===== config.mk =====
export PLATFORM = asap7
export DESIGN_NAME = radar_video_capture
export DESIGN_NICKNAME = d
export VERILOG_FILES = /design/src/rtl/radar_video_capture.sv
export SDC_FILE = /design/constraint.sdc
export NUM_CORES = 1
export LEC_CHECK = 0
export BUFFER_PORTS_ARGS = -buffer_cell BUFx2_ASAP7_75t_R
export CAP_MARGIN = 20
export CORE_UTILIZATION = 45
export CORNER = TC
export CTS_CLUSTER_SIZE = 14
export DETAILED_ROUTE_END_ITERATION = 8
export GPL_ROUTABILITY_DRIVEN = 0
export PLACE_DENSITY = 0.6
export SLEW_MARGIN = 20
export SYNTH_ARGS = -nofsm -noshare
export SYNTH_HDL_FRONTEND = slang
export SYNTH_SLANG_ARGS = --single-unit

===== constraint.sdc =====
# times in ps, capacitances in fF
create_clock -name clk -period 395 [get_ports clk]
set_input_delay 19.75 -clock clk [delete_from_list [all_inputs] [get_ports clk]]
set_output_delay 19.75 -clock clk [all_outputs]
set_load 10 [all_outputs]

===== src/rtl/radar_video_capture.sv =====
// Radar sweep receiver: azimuth tracking from ARP/ACP and range-bin slicing into a tagged
// valid/ready stream. Define RVC_PEAK_DETECT_EN for per-bin peak detect instead of decimation.
module radar_video_capture #(
  parameter int unsigned VIDEO_W     = 12,
  parameter int unsigned AZ_W        = 12,
  parameter int unsigned ACP_PER_REV = 4096,
  parameter int unsigned RNG_W       = 10,
  parameter int unsigned RANGE_BINS  = 1024,
  parameter int unsigned DECIM       = 1,
  parameter int unsigned FIFO_DEPTH  = 16
) (
  input  logic               clk,
  input  logic               rst,
  input  logic               arp,
  input  logic               acp,
  input  logic               trig,
  input  logic [VIDEO_W-1:0] video,
  output logic               out_valid,
  input  logic               out_ready,
  output logic [VIDEO_W-1:0] out_data,
  output logic [RNG_W-1:0]   out_range,
  output logic [AZ_W-1:0]    out_az,
  output logic               out_sol,
  output logic               out_eol,
  output logic               az_locked,
  output logic               acp_err,
  output logic               ovf
);

  localparam int unsigned SUB_W = (DECIM > 1) ? $clog2(DECIM) : 1;
  localparam int unsigned PTR_W = (FIFO_DEPTH > 1) ? $clog2(FIFO_DEPTH) : 1;
  localparam int unsigned CNT_W = PTR_W + 1;
  localparam int unsigned ENT_W = VIDEO_W + RNG_W + AZ_W;
  localparam logic [AZ_W-1:0]  AZ_LAST  = AZ_W'(ACP_PER_REV - 1);
  localparam logic [RNG_W-1:0] BIN_LAST = RNG_W'(RANGE_BINS - 1);
  localparam logic [SUB_W-1:0] SUB_LAST = SUB_W'(DECIM - 1);
  localparam logic [CNT_W-1:0] CNT_FULL = CNT_W'(FIFO_DEPTH);

  typedef enum logic {IDLE, CAPTURE} state_t;

  logic [2:0]         arp_sr, acp_sr, trig_sr;
  logic [VIDEO_W-1:0] video_d1, video_d2, video_d3;
  logic               arp_rise, acp_rise, trig_rise;

  always_ff @(posedge clk or negedge rst) begin
    if (!rst) begin
      arp_sr   <= '0;
      acp_sr   <= '0;
      trig_sr  <= '0;
      video_d1 <= '0;
      video_d2 <= '0;
      video_d3 <= '0;
    end else begin
      arp_sr   <= {arp_sr[1:0], arp};
      acp_sr   <= {acp_sr[1:0], acp};
      trig_sr  <= {trig_sr[1:0], trig};
      video_d1 <= video;
      video_d2 <= video_d1;
      video_d3 <= video_d2;
    end
  end

  assign arp_rise  = arp_sr[1]  & ~arp_sr[2];
  assign acp_rise  = acp_sr[1]  & ~acp_sr[2];
  assign trig_rise = trig_sr[1] & ~trig_sr[2];

  // wrapped marks an ACP wrap since the last ARP so a later az==AZ_LAST cannot fake a lock
  logic [AZ_W-1:0] az;
  logic            seen_arp, wrapped;

  always_ff @(posedge clk or negedge rst) begin
    if (!rst) begin
      az        <= '0;
      seen_arp  <= 1'b0;
      wrapped   <= 1'b0;
      az_locked <= 1'b0;
      acp_err   <= 1'b0;
    end else begin
      acp_err <= 1'b0;
      if (arp_rise) begin
        az       <= '0;
        seen_arp <= 1'b1;
        wrapped  <= 1'b0;
        if (seen_arp) begin
          if (!wrapped && az == AZ_LAST) begin
            az_locked <= 1'b1;
          end else begin
            az_locked <= 1'b0;
            acp_err   <= 1'b1;
          end
        end
      end else if (acp_rise) begin
        if (az == AZ_LAST) begin
          az        <= '0;
          wrapped   <= 1'b1;
          az_locked <= 1'b0;
          acp_err   <= 1'b1;
        end else begin
          az <= az + 1'b1;
        end
      end
    end
  end

  state_t             state, state_nx;
  logic [RNG_W-1:0]   bin, bin_nx;
  logic [SUB_W-1:0]   sub, sub_nx;
  logic [AZ_W-1:0]    line_az, line_az_nx;
  logic [VIDEO_W-1:0] acc, acc_nx, bin_val;
  logic               bin_done;

  always_comb begin
    state_nx   = state;
    bin_nx     = bin;
    sub_nx     = sub;
    line_az_nx = line_az;
    acc_nx     = acc;
    bin_done   = 1'b0;
`ifdef RVC_PEAK_DETECT_EN
    bin_val = (sub == '0 || video_d3 > acc) ? video_d3 : acc;
`else
    bin_val = (sub == '0) ? video_d3 : acc;
`endif
    case (state)
      IDLE: begin
        if (trig_rise) begin
          state_nx   = CAPTURE;
          bin_nx     = '0;
          sub_nx     = '0;
          line_az_nx = az;
        end
      end
      CAPTURE: begin
        acc_nx = bin_val;
        if (sub == SUB_LAST) begin
          bin_done = 1'b1;
          sub_nx   = '0;
          bin_nx   = bin + 1'b1;
          if (bin == BIN_LAST) state_nx = IDLE;
        end else begin
          sub_nx = sub + 1'b1;
        end
      end
      default: state_nx = IDLE;
    endcase
  end

  logic               push_vld;
  logic [VIDEO_W-1:0] push_data;
  logic [RNG_W-1:0]   push_rng;
  logic [AZ_W-1:0]    push_az;

  always_ff @(posedge clk or negedge rst) begin
    if (!rst) begin
      state     <= IDLE;
      bin       <= '0;
      sub       <= '0;
      line_az   <= '0;
      acc       <= '0;
      push_vld  <= 1'b0;
      push_data <= '0;
      push_rng  <= '0;
      push_az   <= '0;
    end else begin
      state     <= state_nx;
      bin       <= bin_nx;
      sub       <= sub_nx;
      line_az   <= line_az_nx;
      acc       <= acc_nx;
      push_vld  <= bin_done;
      push_data <= bin_val;
      push_rng  <= bin;
      push_az   <= line_az;
    end
  end

  // First-word-fall-through FIFO; a pop in the same cycle frees room for a push on full
  logic [ENT_W-1:0] mem [FIFO_DEPTH];
  logic [ENT_W-1:0] rd_ent;
  logic [PTR_W-1:0] wr_ptr, rd_ptr;
  logic [CNT_W-1:0] count;
  logic             pop, full, push_ok, drop;

  assign out_valid = (count != '0);
  assign pop       = out_valid & out_ready;
  assign full      = (count == CNT_FULL);
  assign push_ok   = push_vld & (~full | pop);
  assign drop      = push_vld & full & ~pop;

  always_ff @(posedge clk) begin
    if (push_ok) mem[wr_ptr] <= {push_data, push_rng, push_az};
  end

  always_ff @(posedge clk or negedge rst) begin
    if (!rst) begin
      wr_ptr <= '0;
      rd_ptr <= '0;
      count  <= '0;
      ovf    <= 1'b0;
    end else begin
      if (push_ok) wr_ptr <= wr_ptr + 1'b1;
      if (pop)     rd_ptr <= rd_ptr + 1'b1;
      case ({push_ok, pop})
        2'b10:   count <= count + 1'b1;
        2'b01:   count <= count - 1'b1;
        default: count <= count;
      endcase
      if (drop)          ovf <= 1'b1;
      else if (arp_rise) ovf <= 1'b0;
    end
  end

  assign rd_ent    = mem[rd_ptr];
  assign out_data  = out_valid ? rd_ent[ENT_W-1 -: VIDEO_W] : '0;
  assign out_range = out_valid ? rd_ent[AZ_W +: RNG_W] : '0;
  assign out_az    = out_valid ? rd_ent[AZ_W-1:0] : '0;
  assign out_sol   = out_valid & (out_range == '0);
  assign out_eol   = out_valid & (out_range == BIN_LAST);

endmodule


; ---- Word-level counts from Yosys, hierarchy flattened
; Memories as Yosys holds them, arrays and structs flattened.
; Index checks and enable logic that the tools add are counted.
[classes]
addsub = 7
multipliers = 0
div_mod_pow = 0
magnitude_cmp = 0
eq_ne = 9
n_shift = 0
mux = 37
bitwise_logic = 16
reduce_logical = 12
[op_table]
columns = op, count
row1 = $mux W12, 6
row2 = $mux W10, 3
row3 = $mux W1, 24
row4 = $eq A10 B10 Y1 const B, 2
row5 = $pmux W10 S2, 1
row6 = $add A12 B1 Y12 const B, 1
row7 = $eq A12 B12 Y1 const B, 1
row8 = $add A10 B1 Y10 const B, 1
row9 = $logic_not A10 Y1, 1
row10 = $pmux W5 S2, 1
row11 = $and A1 B1 Y1, 9
row12 = $add A4 B1 Y4 const B, 2
row13 = $reduce_bool A2 Y1, 4
row14 = $not A1 Y1, 6
row15 = $reduce_and A2 Y1, 3
row16 = $add A5 B1 Y5 const B, 1
row17 = $eq A5 B5 Y1 const B, 1
row18 = $reduce_bool A5 Y1, 1
row19 = $sub A5 B1 Y5 const B, 1
row20 = $ne A2 B2 Y1 const B, 2
row21 = $pmux W1 S2, 2
row22 = $reduce_and A3 Y1, 1
row23 = $eq A2 B1 Y1 const B, 1
row24 = $eq A2 B2 Y1 const B, 1
row25 = 5 further kinds, 5
[word_totals]
regBits = 146
latch_bits = 0
ramBits = 544
rom_bits = 0
inputBits = 18
output_inout_bits = 40
elab_cells = 106
n_memories = 1
[mem_list]
columns = name, depth, width, read_ports, rd_ports_with_merged_regs, write_ports, line_no
row1 = mem, 16, 34, 1, 0, 1, 178  ; logic [ENT_W-1:0] mem [FIFO_DEPTH];

; ---- Longest topological paths before layout
; Gate-level depths: netlist of run 1.
[depth]
ltp_word = 6
mapped_depth = 11
depth_no_buf = 10

; ---- Worst setup path before layout of run 1
; No wires, ideal clock.
[synth_path]
path_type = register to register
from = register count[2]
to = register count[3]
setup_ps = 8.6
arrival_time_ps = 361.4
t_required_ps = 386.4
slack_ps = 25.0
stages_incl_launch_ff = 12
n_path_buf = 1
period_less_slack_ps = 370.0
path_cell_list = DFFASRHQNx1 AND4x1 AND2x2 INVx1 AND3x1 BUFx2 FAx1 INVx1 FAx1 XOR2x2 NOR2x1 XNOR2x2
[synth_between]
elab_chain_len = 6
word_cells_on_any_way = 12
cone_classes = 2 x add/sub / 3 x eq/ne / 1 x mux / 4 x bitwise / 2 x reduce/logical
[synth_rtl]
columns = item, line_no
row1 = from (decl), 181  ; logic [CNT_W-1:0] count;
row2 = from (signal assigned), 204  ; 2'b10: count <= count + 1'b1;
row3 = from (signal assigned), 205  ; 2'b01: count <= count - 1'b1;
row4 = from (signal assigned), 206  ; default: count <= count;
row5 = $reduce_bool A5 Y1 or $eq A5 B5 Y1 (tied branches), "184, 186"
row6 = $and A1 B1 Y1 or $not A1 Y1 (tied branches), "185, 187"
row7 = $or A1 B1 Y1, 187  ; assign push_ok = push_vld & (~full | pop);
row8 = $and A1 B1 Y1, 187
row9 = $eq A2 B1 Y1 or $eq A2 B2 Y1 (tied branches), 203  ; case ({push_ok, pop})
row10 = $pmux W5 S2 or $reduce_bool A2 Y1 (tied branches), n/a
; Parallel ways exist; a longest one is shown, timed or not.
; A chain may end at the register's enable or synchronous reset.

; ---- Worst setup path in the final report of run 1
[layout_path]
from = register rd_ptr[0]
to = output out_sol
[layout_between]
elab_chain_len = 4
[layout_rtl]
columns = item, line_no
row1 = from (decl), 180  ; logic [PTR_W-1:0] wr_ptr, rd_ptr;
row2 = from (signal assigned), 202  ; if (pop) rd_ptr <= rd_ptr + 1'b1;
row3 = $mem_v2 Z16 W34, n/a
row4 = $mux W10, 215  ; assign out_range = out_valid ? rd_ent[AZ_W +: RNG_W] : '0;
row5 = $logic_not A10 Y1, 217  ; assign out_sol = out_valid & (out_range == '0);
row6 = $and A1 B1 Y1, 217
row7 = to (decl), 23  ; output logic out_sol,
; No other way between the ends.

==> results of run 1 <==
report_power, final:
part           internal, mW  switching [mW]  total [mW]
clock network         0.948           0.768        1.72
logic                  2.47            2.80        5.27
registers              3.57           0.742        4.31
cells in the mapped netlist (2+ instances only):
cell type                count  area [µm²]
XOR2x2_ASAP7_75t_R           6       0.962
FAx1_ASAP7_75t_R             2       0.408
XNOR2x2_ASAP7_75t_R          7        1.12
AO21x1_ASAP7_75t_R         133        11.6
BUFx2_ASAP7_75t_R          285        20.8
AO32x1_ASAP7_75t_R           2       0.233
OR4x1_ASAP7_75t_R           12        1.22
OR2x2_ASAP7_75t_R            6       0.525
OR5x1_ASAP7_75t_R            4       0.467
AO221x1_ASAP7_75t_R          2       0.292
AO33x2_ASAP7_75t_R           2       0.292
OA21x2_ASAP7_75t_R         179        18.3
NAND2x1_ASAP7_75t_R        287        25.1
AOI21x1_ASAP7_75t_R        458        53.4
BUFx3_ASAP7_75t_R           11       0.962
OR3x1_ASAP7_75t_R           65        5.69
BUFx6f_ASAP7_75t_R           2       0.292
INVx1_ASAP7_75t_R          251        11.0
DFFASRHQNx1_ASAP7_75t_R    133        50.4
NOR2x1_ASAP7_75t_R          14        1.22
DFFHQNx1_ASAP7_75t_R       544         159
OAI21x1_ASAP7_75t_R         52        6.07
AND4x1_ASAP7_75t_R          11        1.12
AO22x1_ASAP7_75t_R           6       0.787
OA211x2_ASAP7_75t_R        162        18.9
OA33x2_ASAP7_75t_R          15        2.19
AND3x1_ASAP7_75t_R         394        34.5
AND2x2_ASAP7_75t_R         264        23.1
per-stage QoR:
step                      cell area [µm²]  TNS [ps]
after floorplan                       457         0
after global placement                459         0
after detailed placement              459         0
after CTS                             499     -1985
after global routing                  502     -2507
final                                 502     -1945
area by class of cell:
class | instances | area (µm²) | area share [%]
repair inverters | 1 | 0.0583 | 0.0116
repair buffers | 307 | 38.5 | 7.68
multi-input cells | 2089 | 210 | 41.8
inverters | 252 | 11.2 | 2.22
well taps | 291 | 8.49 | 1.69
tie cells | 133 | 5.82 | 1.16
clock inverters | 4 | 1.02 | 0.203
clock buffers | 73 | 18.0 | 3.58
flip-flops and latches | 677 | 209 | 41.7
kinds of logic (layout without fill, tap and decap cells):
kind of cell,count (synthesis),in the layout
AND/OR/NAND/NOR,1060,1060
AO/OA/AOI/OAI,1014,1014
flip-flops,677,677
buffers and inverters,552,637
XOR/XNOR,13,13
adder cells (fa/ha/maj),2,2
other,1,133
routing by layer:
metal / up-vias / global-route usage (%) / wire length, µm
M7: - / 0 / 1
M4: 161 / 2.57 / 1090
M1: 11443 / - / -
M5: 2 / 1.66 / 183
M2: 18175 / 28.7 / 4540
M3: 1857 / 24.6 / 5700
M6: 2 / 0 / 0
what timing repair did:
action | 4_1_cts | 5_1_grt
endpoints found under the hold margin | 73 | 0
hold buffers | 98 | 0
gates cloned | 29 | 4
setup endpoints to repair | 37 | 37
gates resized for setup | 194 | 26
pin swaps | 31 | 23
setup buffers | 16 | 3
critical path: cells and delay by family, from the launching register on:
| family | cells | cell delay (ps) |
|---|---|---|
| compound gates | 2 | 85 |
| simple gates | 4 | 94 |
| flops | 1 | 63 |
| buf+inv | 4 | 95 |
state kept, by name, indices dropped and copies added, names as in the netlist, 5 cells and up:
register,count
az,12
push_data,12
bin,10
video_d3,12
video_d1,12
line_az,12
push_rng,10
video_d2,12
mem,544
push_az,12
count,5
final timing paths:
check / start / endpoint / depth (start not counted)
worst max-delay path: rd_ptr[0]$_DFFE_PN0P_ / out_sol / 10
worst min-delay path: rst / push_az[1]$_DFF_PN0_ / 6
worst max register to register: count[1]$_DFFE_PN0P_ / mem[9][30]$_DFFE_PP_ / 6
worst min register to register: video_d1[4]$_DFF_PN0_ / video_d2[4]$_DFF_PN0_ / 1
max in group asynchronous: rst / push_data[10]$_DFF_PN0_ / 5
min in group clk: out_ready / count[1]$_DFFE_PN0P_ / 6
==> metrics.sh, run 1 <==
MAPPEDNETLISTAREA_UM2=451
NETS=3535
YS_SEQ_AREA_SHARE_PCT=46.4
YS_WARNS=1
GLOBAL_ROUTE_WIRE_LENGTH_BEFORE_REPAIR_UM=16900
ROUTED-VIA-COUNT=31640
COMBINATIONAL_FAMILY_WITH_THE_MOST_AREA_AFTER_SYNTHESIS='compound AO/OA/AOI/OAI gates'
POSTLAYOUTSETUPSLACKWORST_PS=-75.6
WHS_PS=4.98
TIMING.FMAX_GHz=2.13
SYNTH_CELL_TYPES=38
WORSTMARGINPINSLEW_PS=199
RRSETUPSLACK_PS=7
CTSROOTBUFFERMASTER='BUFx8_ASAP7_75t_R'
STATIC-LEAKAGE-POWER_nW=431
GRT_START_MAX_NET_PINS=87
MOST_USED_CELLS_IN_THE_LAYOUT_EXCLUDING_FILL_AND_TAP_CELLS='DFFHQNx1_ASAP7_75t_R, AOI21x1_ASAP7_75t_R, AND3x1_ASAP7_75t_R'
VIAS_PER_CELL=8.27
POST-ROUTE-DRC-COUNT=0
YOSYS.AREA_SHARE.ADDER_PCT=0.0906
SYNTHCELLS=3319
FINALNONFILLERCELLS=3827
NUMBER_OF_ENDPOINTS_WITH_NEGATIVE_HOLD_SLACK_IN_THE_FINAL_REPORT=0
YOSYS_MOST_USED_DFF='DFFHQNx1_ASAP7_75t_R'
CP_DATA_ARRIVAL_TIME_PS=451
DIE_H_UM=33.7
SYNTH.FF_LATCH_COUNT=677
SYNTH-XOR-AREA-SHARE_PCT=0.463
FIRST_PASS_ITERS=4
RUN_STATUS='finished, violations left'
POWERDENSITY_nW_PER_UM2=22500
INITIAL_UTILIZATION_PCT=45.6
INSERTION_DELAY_PS=108
CRIT_PATH_MAX_INCR_DELAY_PS=63
SYNTH_SIMPLE_GATE_AREA_SHARE_PCT=20.7
RSZ0062_AT_GRT='true'
DIE_W_UM=33.7
CTS_TREE='done'
CTS.HTREE.LEVELS=2
FINALCRITPERIODSHARE_PCT=119
NUMBER_OF_BUFFER_CELLS_ADDED_ON_PRIMARY_PORTS=57
CRITPATHMAXFANOUT=6
DIE_AREA_UM2=1130
POWER.IR.VDD_WORST_uV=12400
SYN_AVG_CELL_AREA_UM2=0.136
TOTAL_GRT_OVERFLOW=0
TIMING.HOLD.WORST.CLASS='in -> async'
CRIT_TYPE='reg -> out'
SLEW_VIOL_FINAL=0
FINALSETUPVIOLATIONS=36
MIN_CYCLE_TIME_LAYOUT_PS=471
DIODES=0
CLK_PIN_SLEW_PS=15
NUM-FILL-CELLS=4908
VIOLATIONS_IN_THE_FINAL_REPORTS='negative setup slack'
CTS.SINKS=677
FINAL_LAYOUT_SIZE_SUFFIX_GT1_SHARE_PCT=29.4
DRT_ITER0_DRC=716
DPL_WORST_SLACK_PS=3.60
FIN_UTIL_PCT=50.7
TOP_LEVEL_PORTS=58
MAXCAPVIOLATIONS=0
CP_SLOWEST_CELL='DFFASRHQNx1_ASAP7_75t_R'
SLEW-LIMIT-HEADROOM_PCT=37.7
CP-END-KIND='output pin'
AREA_DELTA_SYNTH_FINAL_PCT=11.3
CTS_MADE_BUFFERS=54
COMPOUND_GATE_FRACTION_OF_SYNTH_AREA_PCT=25.0
WORSTSETUPSTARTPOINTTYPE='register'
TOTAL_POWER_mW=11.3
DPL.HPWL_UM=6680
FIN_WORST_SKEW_PS=13.1
DETAIL_ROUTE.WL_PER_CELL_UM=3.01
CRITPATHREQUIREDTIME_PS=375
SYNTH_ASYNC_SR_FLOP_SHARE_PCT=19.6
FINAL_ANTENNA_NET_COUNT=0
FINAL_COMMON_CELL='DFFHQNx1_ASAP7_75t_R'
GRT_USE_TOTAL_PCT=11.8
FIRST_GLOBAL_VIAS=28332
FINALWIRELENGTH_UM=11500
ROWS=116
TIMING.CRITICAL_PATH.CELLS='BUFx6f, BUFx12f, BUFx12f, NAND2x2, OA211x2, OA33x2, NAND2x1, AND4x1, AND4x1, BUFx6f'
PLACE.DETAILED.INSTANCES=3600
BUFFERS_FROM_CLOCK_ROOT_TO_SINK_AT_MOST=3
CORE-AREA_UM2=989
No activity file was read; power rests on OpenSTA's default activity.
==> inputs of run 2 (changes only) <==
--- a/config.mk
+++ b/config.mk
@@ -7,11 +7,13 @@
 export LEC_CHECK = 0
 export BUFFER_PORTS_ARGS = -buffer_cell BUFx2_ASAP7_75t_R
 export CAP_MARGIN = 20
+export CORE_ASPECT_RATIO = 1.2
 export CORE_UTILIZATION = 45
 export CORNER = TC
 export CTS_CLUSTER_SIZE = 14
 export DETAILED_ROUTE_END_ITERATION = 8
 export GPL_ROUTABILITY_DRIVEN = 0
+export HOLD_SLACK_MARGIN = 5.0
 export PLACE_DENSITY = 0.6
 export SLEW_MARGIN = 20
 export SYNTH_ARGS = -nofsm -noshare
==> constraint.sdc (replaced) <==
# times in ps, capacitances in fF
create_clock -name clk -period 395 [get_ports clk]
set_input_delay 59.25 -clock clk [delete_from_list [all_inputs] [get_ports clk]]
set_output_delay 59.25 -clock clk [all_outputs]
set_load 10 [all_outputs]
==> run 2 against run 1 <==
- sequential share of layout area fell by 0.092 points
- critical path depth did not move
- final area rose by 0.22%
- clock power barely moved
- the run still ends with negative setup slack unresolved
- flip-flop and latch count did not move
- register-to-register slack improved by 13 ps
- hold slack improved by 12 ps
- global-route usage fell by 0.13 points
==> metrics.sh, run 2 (synthesis gave the netlist of run 1 again) <==
DPL.HPWL_UM=6910
CTS_TREE='done'
TIMING.RR.START='count[0]$_DFFE_PN0P_'
CORE-AREA_UM2=997
CTS.SINKS=677
GLOBAL_ROUTE_WIRE_LENGTH_BEFORE_REPAIR_UM=16700
FINAL_COMMON_CELL='DFFHQNx1_ASAP7_75t_R'
STATIC-LEAKAGE-POWER_nW=433
CRITPATHMAXFANOUT=6
NETS=3550
TOTAL_GRT_OVERFLOW=0
REGMOSTFLOPS='mem'
DPL_WORST_SLACK_PS=-14.1
POWER.IR.VDD_WORST_uV=7300
VIOLATIONS_IN_THE_FINAL_REPORTS='negative setup slack'
MIN_CYCLE_TIME_LAYOUT_PS=514
CRIT_TYPE='reg -> out'
WL_ON_M2_UM=4330
TIMING.CRITICAL_PATH.TO='out_sol'
DETAIL_ROUTE.WL_PER_CELL_UM=2.94
NUMBER_OF_ENDPOINTS_WITH_NEGATIVE_HOLD_SLACK_IN_THE_FINAL_REPORT=0
BUFFERS_FROM_CLOCK_ROOT_TO_SINK_AT_MOST=3
FIN_WORST_SKEW_PS=11.4
PLACE.DETAILED.INSTANCES=3669
SLEW-LIMIT-HEADROOM_PCT=37.2
NUMBER_OF_BUFFER_CELLS_ADDED_ON_PRIMARY_PORTS=57
FINAL_ANTENNA_NET_COUNT=0
DIODES=0
VIAS_PER_CELL=8.08
FINAL_LAYOUT_SIZE_SUFFIX_GT1_SHARE_PCT=29.7
CTSROOTBUFFERMASTER='BUFx8_ASAP7_75t_R'
TOP_LEVEL_PORTS=58
LARGEST_REG_FLOPS=544
CLK_PIN_SLEW_PS=15
MAXCAPVIOLATIONS=0
FINALNONFILLERCELLS=3872
TIMING.FMAX_GHz=1.95
CRITICAL_PATH.STARTPOINT='rd_ptr[0]$_DFFE_PN0P_'
DRT_ITER0_DRC=585
CP_DATA_ARRIVAL_TIME_PS=454
FINALWIRELENGTH_UM=11400
POWERDENSITY_nW_PER_UM2=22500
INSERTION_DELAY_PS=106
DIE_W_UM=30.9
POST-ROUTE-DRC-COUNT=0
MOST_USED_CELLS_IN_THE_LAYOUT_EXCLUDING_FILL_AND_TAP_CELLS='DFFHQNx1_ASAP7_75t_R, AOI21x1_ASAP7_75t_R, AND3x1_ASAP7_75t_R'
CP-END-KIND='output pin'
RSZ0062_AT_GRT='true'
CRITPATHREQUIREDTIME_PS=336
R2R.WORST_PATH.CELLS=7
AREA_DELTA_SYNTH_FINAL_PCT=11.5
CTS.HTREE.LEVELS=2
FINALSETUPVIOLATIONS=36
CTS_MADE_BUFFERS=54
M4_LENGTH_UM=993
GRT_START_MAX_NET_PINS=95
WORSTMARGINPINSLEW_PS=201
WORST_HOLD_STARTPOINT='out_ready'
POSTLAYOUTSETUPSLACKWORST_PS=-119
FINAL_LAYOUT_SETUP_TOTAL_NEGATIVE_SLACK_PS=-3309
RRSETUPSLACK_PS=20
FIRST_PASS_ITERS=4
ROUTED-WL-M3_UM=5870
RUN_STATUS='finished, violations left'
FIRST_GLOBAL_VIAS=28032
REG2REG_TO='mem[11][18]$_DFFE_PP_'
TIMING.HOLD.WORST.CLASS='in -> reg'
DIE_H_UM=36.7
INITIAL_UTILIZATION_PCT=45.2
ROWS=128
ROUTED-VIA-COUNT=31280
SLEW_VIOL_FINAL=0
GRT_USE_TOTAL_PCT=11.7
FINALCRITPERIODSHARE_PCT=130
WORSTSETUPSTARTPOINTTYPE='register'
DIE_AREA_UM2=1130
run 2: cell count changes in the layout (fill, tap and decap cells not counted), sizes merged:
cell     change
CKINVDC      -1
BUF         +19
INV          -3
run 2: through the flow:
step | area, µm² | util (%) | hold slack, ps | power, mW
after global placement | 464 | 46.6 | 46.9 | 9.10
after CTS | 500 | 50.2 | 5.22 | 11.3
after global routing | 503 | 50.5 | 10.2 | 11.6
after floorplan | 457 | - | 38.1 | 8.30
after detailed placement | 464 | 46.6 | 46.9 | 9.15
final | 503 | 50.5 | 16.5 | 11.3
run 2: worst min-delay path by stage:
stage	end	depth (start not counted)	slack, ps
floorplan	acp_err$_DFF_PN0_	0	38
global placement	video_d3[6]$_DFF_PN0_	1	47
detailed placement	video_d3[4]$_DFF_PN0_	1	47
global route	rd_ptr[0]$_DFFE_PN0P_	4	10
CTS	push_data[9]$_DFF_PN0_	4	5
finish	rd_ptr[0]$_DFFE_PN0P_	4	17
run 2: timing repair:
item                                    4_1_cts  5_1_grt
endpoints found under the setup margin       37       37
cloned                                       18       12
hold buffers                                 64        1
pin swaps                                    16       13
gates resized for setup                     216       26
endpoints found under the hold margin       150        6
setup buffers                                22       10
run 2: metal layers:
metal | track usage, % | vias up | part of all wire, %
M1 | - | 11473 | -
M2 | 27.7 | 17937 | 38
M3 | 25.4 | 1721 | 52
M4 | 2.11 | 149 | 8.7
M5 | 1.51 | 0 | 1.7
M6 | 0 | 0 | 0
M7 | 0 | - | 0
run 2: worst max-delay path, cell delays in order (launching register included):
cell,delay [ps]
DFFASRHQNx1_ASAP7_75t_R,63
BUFx6f_ASAP7_75t_R,28
BUFx12f_ASAP7_75t_R,22
BUFx12f_ASAP7_75t_R,20
NAND2x1_ASAP7_75t_R,8
OA211x2_ASAP7_75t_R,36
OA33x2_ASAP7_75t_R,47
NAND2x1_ASAP7_75t_R,18
AND4x1_ASAP7_75t_R,32
AND4x1_ASAP7_75t_R,39
BUFx6f_ASAP7_75t_R,27
run 2: power breakdown:
part | switching [mW] | internal [mW]
Clock | 0.757 | 0.989
Sequential | 0.725 | 3.57
Combinational | 2.78 | 2.50
Total | 4.26 | 7.05
run 2: layout make-up:
class                   count  area [µm²]
clock inverters             1       0.350
multi-input cells        2089         209
inverters                 252        11.2
well taps                 321        9.36
repair buffers            323        39.4
clock buffers              76        18.9
fillers                  4865         494
flip-flops and latches    677         209
tie cells                 133        5.82
==> inputs of run 3 (changes only) <==
--- a/config.mk
+++ b/config.mk
@@ -13,8 +13,10 @@
 export CTS_CLUSTER_SIZE = 14
 export DETAILED_ROUTE_END_ITERATION = 8
 export GPL_ROUTABILITY_DRIVEN = 0
+export GPL_TIMING_DRIVEN = 0
 export HOLD_SLACK_MARGIN = 5.0
 export PLACE_DENSITY = 0.6
+export RECOVER_POWER = 25
 export SLEW_MARGIN = 20
 export SYNTH_ARGS = -nofsm -noshare
 export SYNTH_HDL_FRONTEND = slang
==> run 3 against run 2 <==
- clock power decreased by 2%
- critical path type unchanged
- combinational power increased by 4.9%
- first-iteration DRC count increased by 34%
- clock skew increased by 0.92 ps
- die area unchanged
- critical path depth increased by 1
- cell count increased by 3.4%
- setup slack got worse by 3.3 ps
- the flow still finishes with violations (negative setup slack)
==> metrics.sh, run 3 (synthesis gave the netlist of run 1 again) <==
POWERDENSITY_nW_PER_UM2=22600
DIE_W_UM=30.9
GRT_USE_TOTAL_PCT=13.6
TIMING.RR.START='count[0]$_DFFE_PN0P_'
FIRST_GLOBAL_VIAS=28782
CP_SLOWEST_CELL='DFFASRHQNx1_ASAP7_75t_R'
CTSROOTBUFFERMASTER='BUFx8_ASAP7_75t_R'
SW_FRAC_OF_TOTAL_PCT=39.0
CRITPATHREQUIREDTIME_PS=336
DIODES=0
FINAL_COMMON_CELL='DFFHQNx1_ASAP7_75t_R'
R2R.WORST_PATH.CELLS=8
DIE_H_UM=36.7
COMB_POWER_SHARE_PCT=48.1
PLACE.DETAILED.INSTANCES=3831
POSTLAYOUTSETUPSLACKWORST_PS=-122
FINALCRITPERIODSHARE_PCT=131
DIE_AREA_UM2=1130
NUMBER_OF_ENDPOINTS_WITH_NEGATIVE_HOLD_SLACK_IN_THE_FINAL_REPORT=0
CRITPATHBUFINV=6
GLOBAL_ROUTE_WIRE_LENGTH_BEFORE_REPAIR_UM=18600
CP-END-KIND='output pin'
WHS_PS=20.0
CRIT_PATH_MAX_INCR_DELAY_PS=59
RSZ0062_AT_GRT='true'
FINAL_LAYOUT_SIZE_SUFFIX_GT1_SHARE_PCT=32.4
CELLINTERNALPOWER_mW=7.01
ROWS=128
REG2REG_TO='mem[0][24]$_DFFE_PP_'
NETS=3685
LARGEST_REG_FLOPS=544
GRT_START_MAX_NET_PINS=57
DPL_WORST_SLACK_PS=-64.9
CRIT_CELLS=11
AREA_DELTA_SYNTH_FINAL_PCT=12.8
WHS_ENDPOINT='trig_sr[0]$_DFF_PN0_'
VIOLATIONS_IN_THE_FINAL_REPORTS='negative setup slack'
WORST_HOLD_STARTPOINT='trig'
NET-SWITCHING-POWER_mW=4.49
DPL.HPWL_UM=9950
STATIC-LEAKAGE-POWER_nW=434
TOTAL_GRT_OVERFLOW=0
DRT_ITER0_DRC=784
INSERTION_DELAY_PS=107
CTS_MADE_BUFFERS=54
DETAIL_ROUTE.WL_PER_CELL_UM=3.33
FINISH.INSTANCE_AREA_UM2=508
CRITPATHMAXFANOUT=11
RRSETUPSLACK_PS=4
VIAS_PER_CELL=8.18
FIN_WORST_SKEW_PS=12.4
POST-ROUTE-DRC-COUNT=0
CTS_TREE='done'
CLK_PIN_SLEW_PS=14
TIMING.FMAX_GHz=1.93
BUFFERS_FROM_CLOCK_ROOT_TO_SINK_AT_MOST=3
FIRST_PASS_ITERS=5
CTS.HTREE.LEVELS=2
TIMING.CRITICAL_PATH.CELLS='BUFx6f, BUFx12f, BUFx12f, BUFx6f, BUFx12f, NAND2x1, OA211x2, OR3x1, AND3x4, OA21x2, BUFx6f'
CP_DATA_ARRIVAL_TIME_PS=458
NUM-FILL-CELLS=5029
CTS.SINKS=677
FINALWIRELENGTH_UM=13300
CRIT_TYPE='reg -> out'
FINALNONFILLERCELLS=4005
SEQUENTIAL_FRACTION_OF_DESIGN_POWER_PCT=37.0
MIN_CYCLE_TIME_LAYOUT_PS=517
MOST_USED_CELLS_IN_THE_LAYOUT_EXCLUDING_FILL_AND_TAP_CELLS='DFFHQNx1_ASAP7_75t_R, AOI21x1_ASAP7_75t_R, AND3x1_ASAP7_75t_R'
FINALSETUPVIOLATIONS=36
POWER.IR.VDD_WORST_uV=7350
WORSTSETUPSTARTPOINTTYPE='register'
TIMING.HOLD.WORST.CLASS='in -> reg'
CORE-AREA_UM2=997
SLEW-LIMIT-HEADROOM_PCT=18.6
ROUTED-VIA-COUNT=32756
REGMOSTFLOPS='mem'
WORSTMARGINPINSLEW_PS=261
FINAL_ANTENNA_NET_COUNT=0
TOP_LEVEL_PORTS=58
TOTAL_POWER_mW=11.5
MAXCAPVIOLATIONS=0
SLEW_VIOL_FINAL=0
NUMBER_OF_CELLS_ON_THE_WORST_HOLD_PATH=5
POWER.CLOCK.FRACTION_PCT=14.9
RUN_STATUS='finished, violations left'
INITIAL_UTILIZATION_PCT=45.2
NUMBER_OF_BUFFER_CELLS_ADDED_ON_PRIMARY_PORTS=57
PLACED_AREA_UM2=471
WORST_PATH_DOMINANT_CELL_FAMILY='buffers and inverters'
## run 3: power by group through the flow
stage | clock [mW] | combinational, mW | sequential, mW
3_3_place_gp | 0 | 4.97 | 4.29
4_1_cts | 1.71 | 5.39 | 4.25
2_1_floorplan | 0 | 4.11 | 4.19
5_1_grt | 1.78 | 5.69 | 4.30
3_5_place_dp | 0 | 5.03 | 4.31
6_report | 1.71 | 5.53 | 4.25
## run 3: metrics by stage
step | setup TNS, ps | utilization [%]
6_report | -3596 | 51.0
5_1_grt | -4062 | 51.0
4_1_cts | -3589 | 50.7
3_5_place_dp | -1335 | 47.3
3_3_place_gp | -1359 | 47.2
2_1_floorplan | 0 | -
## run 3: area by class of cell
type / instances / area (µm²) / share of cell area [%]
Buffer: 300 / 29.5 / 5.81
Clock buffer: 71 / 17.8 / 3.51
Clock inverter: 4 / 1.02 / 0.201
Inverter: 252 / 11.2 / 2.19
Multi-Input combinational cell: 2089 / 209 / 41.2
Sequential cell: 677 / 209 / 41.1
Tap cell: 321 / 9.36 / 1.84
Tie cell: 133 / 5.82 / 1.14
Timing Repair Buffer: 157 / 15.3 / 3.01
Timing Repair inverter: 1 / 0.0437 / 0.00860
## run 3: what timing repair did
item / 4_1_cts / 5_1_grt
gates cloned: 4 / 5
endpoints found under the hold margin: 55 / 0
resized for setup: 306 / 49
setup endpoints to repair: 49 / 48
hold buffers: 65 / 0
pin swaps: 19 / 19
setup buffers: 9 / 17
## run 3: metal layers
metal | wire (µm) | track usage (%) | vias to the layer above | share of wire (%)
M1 | - | - | 11741 | -
M2 | 4730 | 29.8 | 18612 | 36
M3 | 6960 | 30.3 | 2093 | 52
M4 | 1190 | 2.87 | 294 | 8.9
M5 | 416 | 2.99 | 10 | 3.1
M6 | 6 | 0 | 6 | 0.045
M7 | 13 | 0.0341 | - | 0.098
## run 3: worst max-delay path by stage
stage	from	endpoint	slack (ps)
floorplan	rd_ptr[0]$_DFFE_PN0P_	out_eol	0.3
global placement	rd_ptr[1]$_DFFE_PN0P_	out_az[7]	-67
detailed placement	rd_ptr[1]$_DFFE_PN0P_	out_az[9]	-65
CTS	rd_ptr[0]$_DFFE_PN0P_	out_az[4]	-119
global route	rd_ptr[0]$_DFFE_PN0P_	out_az[9]	-133
finish	rd_ptr[0]$_DFFE_PN0P_	out_az[9]	-122
## run 3: worst reg2reg max path: stages (launching register included)
cell and delay [ps]:
DFFASRHQNx1_ASAP7_75t_R 59, AND4x2_ASAP7_75t_R 43, BUFx3_ASAP7_75t_R 21, AOI21x1_ASAP7_75t_R 18, AND3x1_ASAP7_75t_R 26, BUFx2_ASAP7_75t_R 36
NAND2x1_ASAP7_75t_R 83, BUFx2_ASAP7_75t_R 66, AOI21x1_ASAP7_75t_R 24
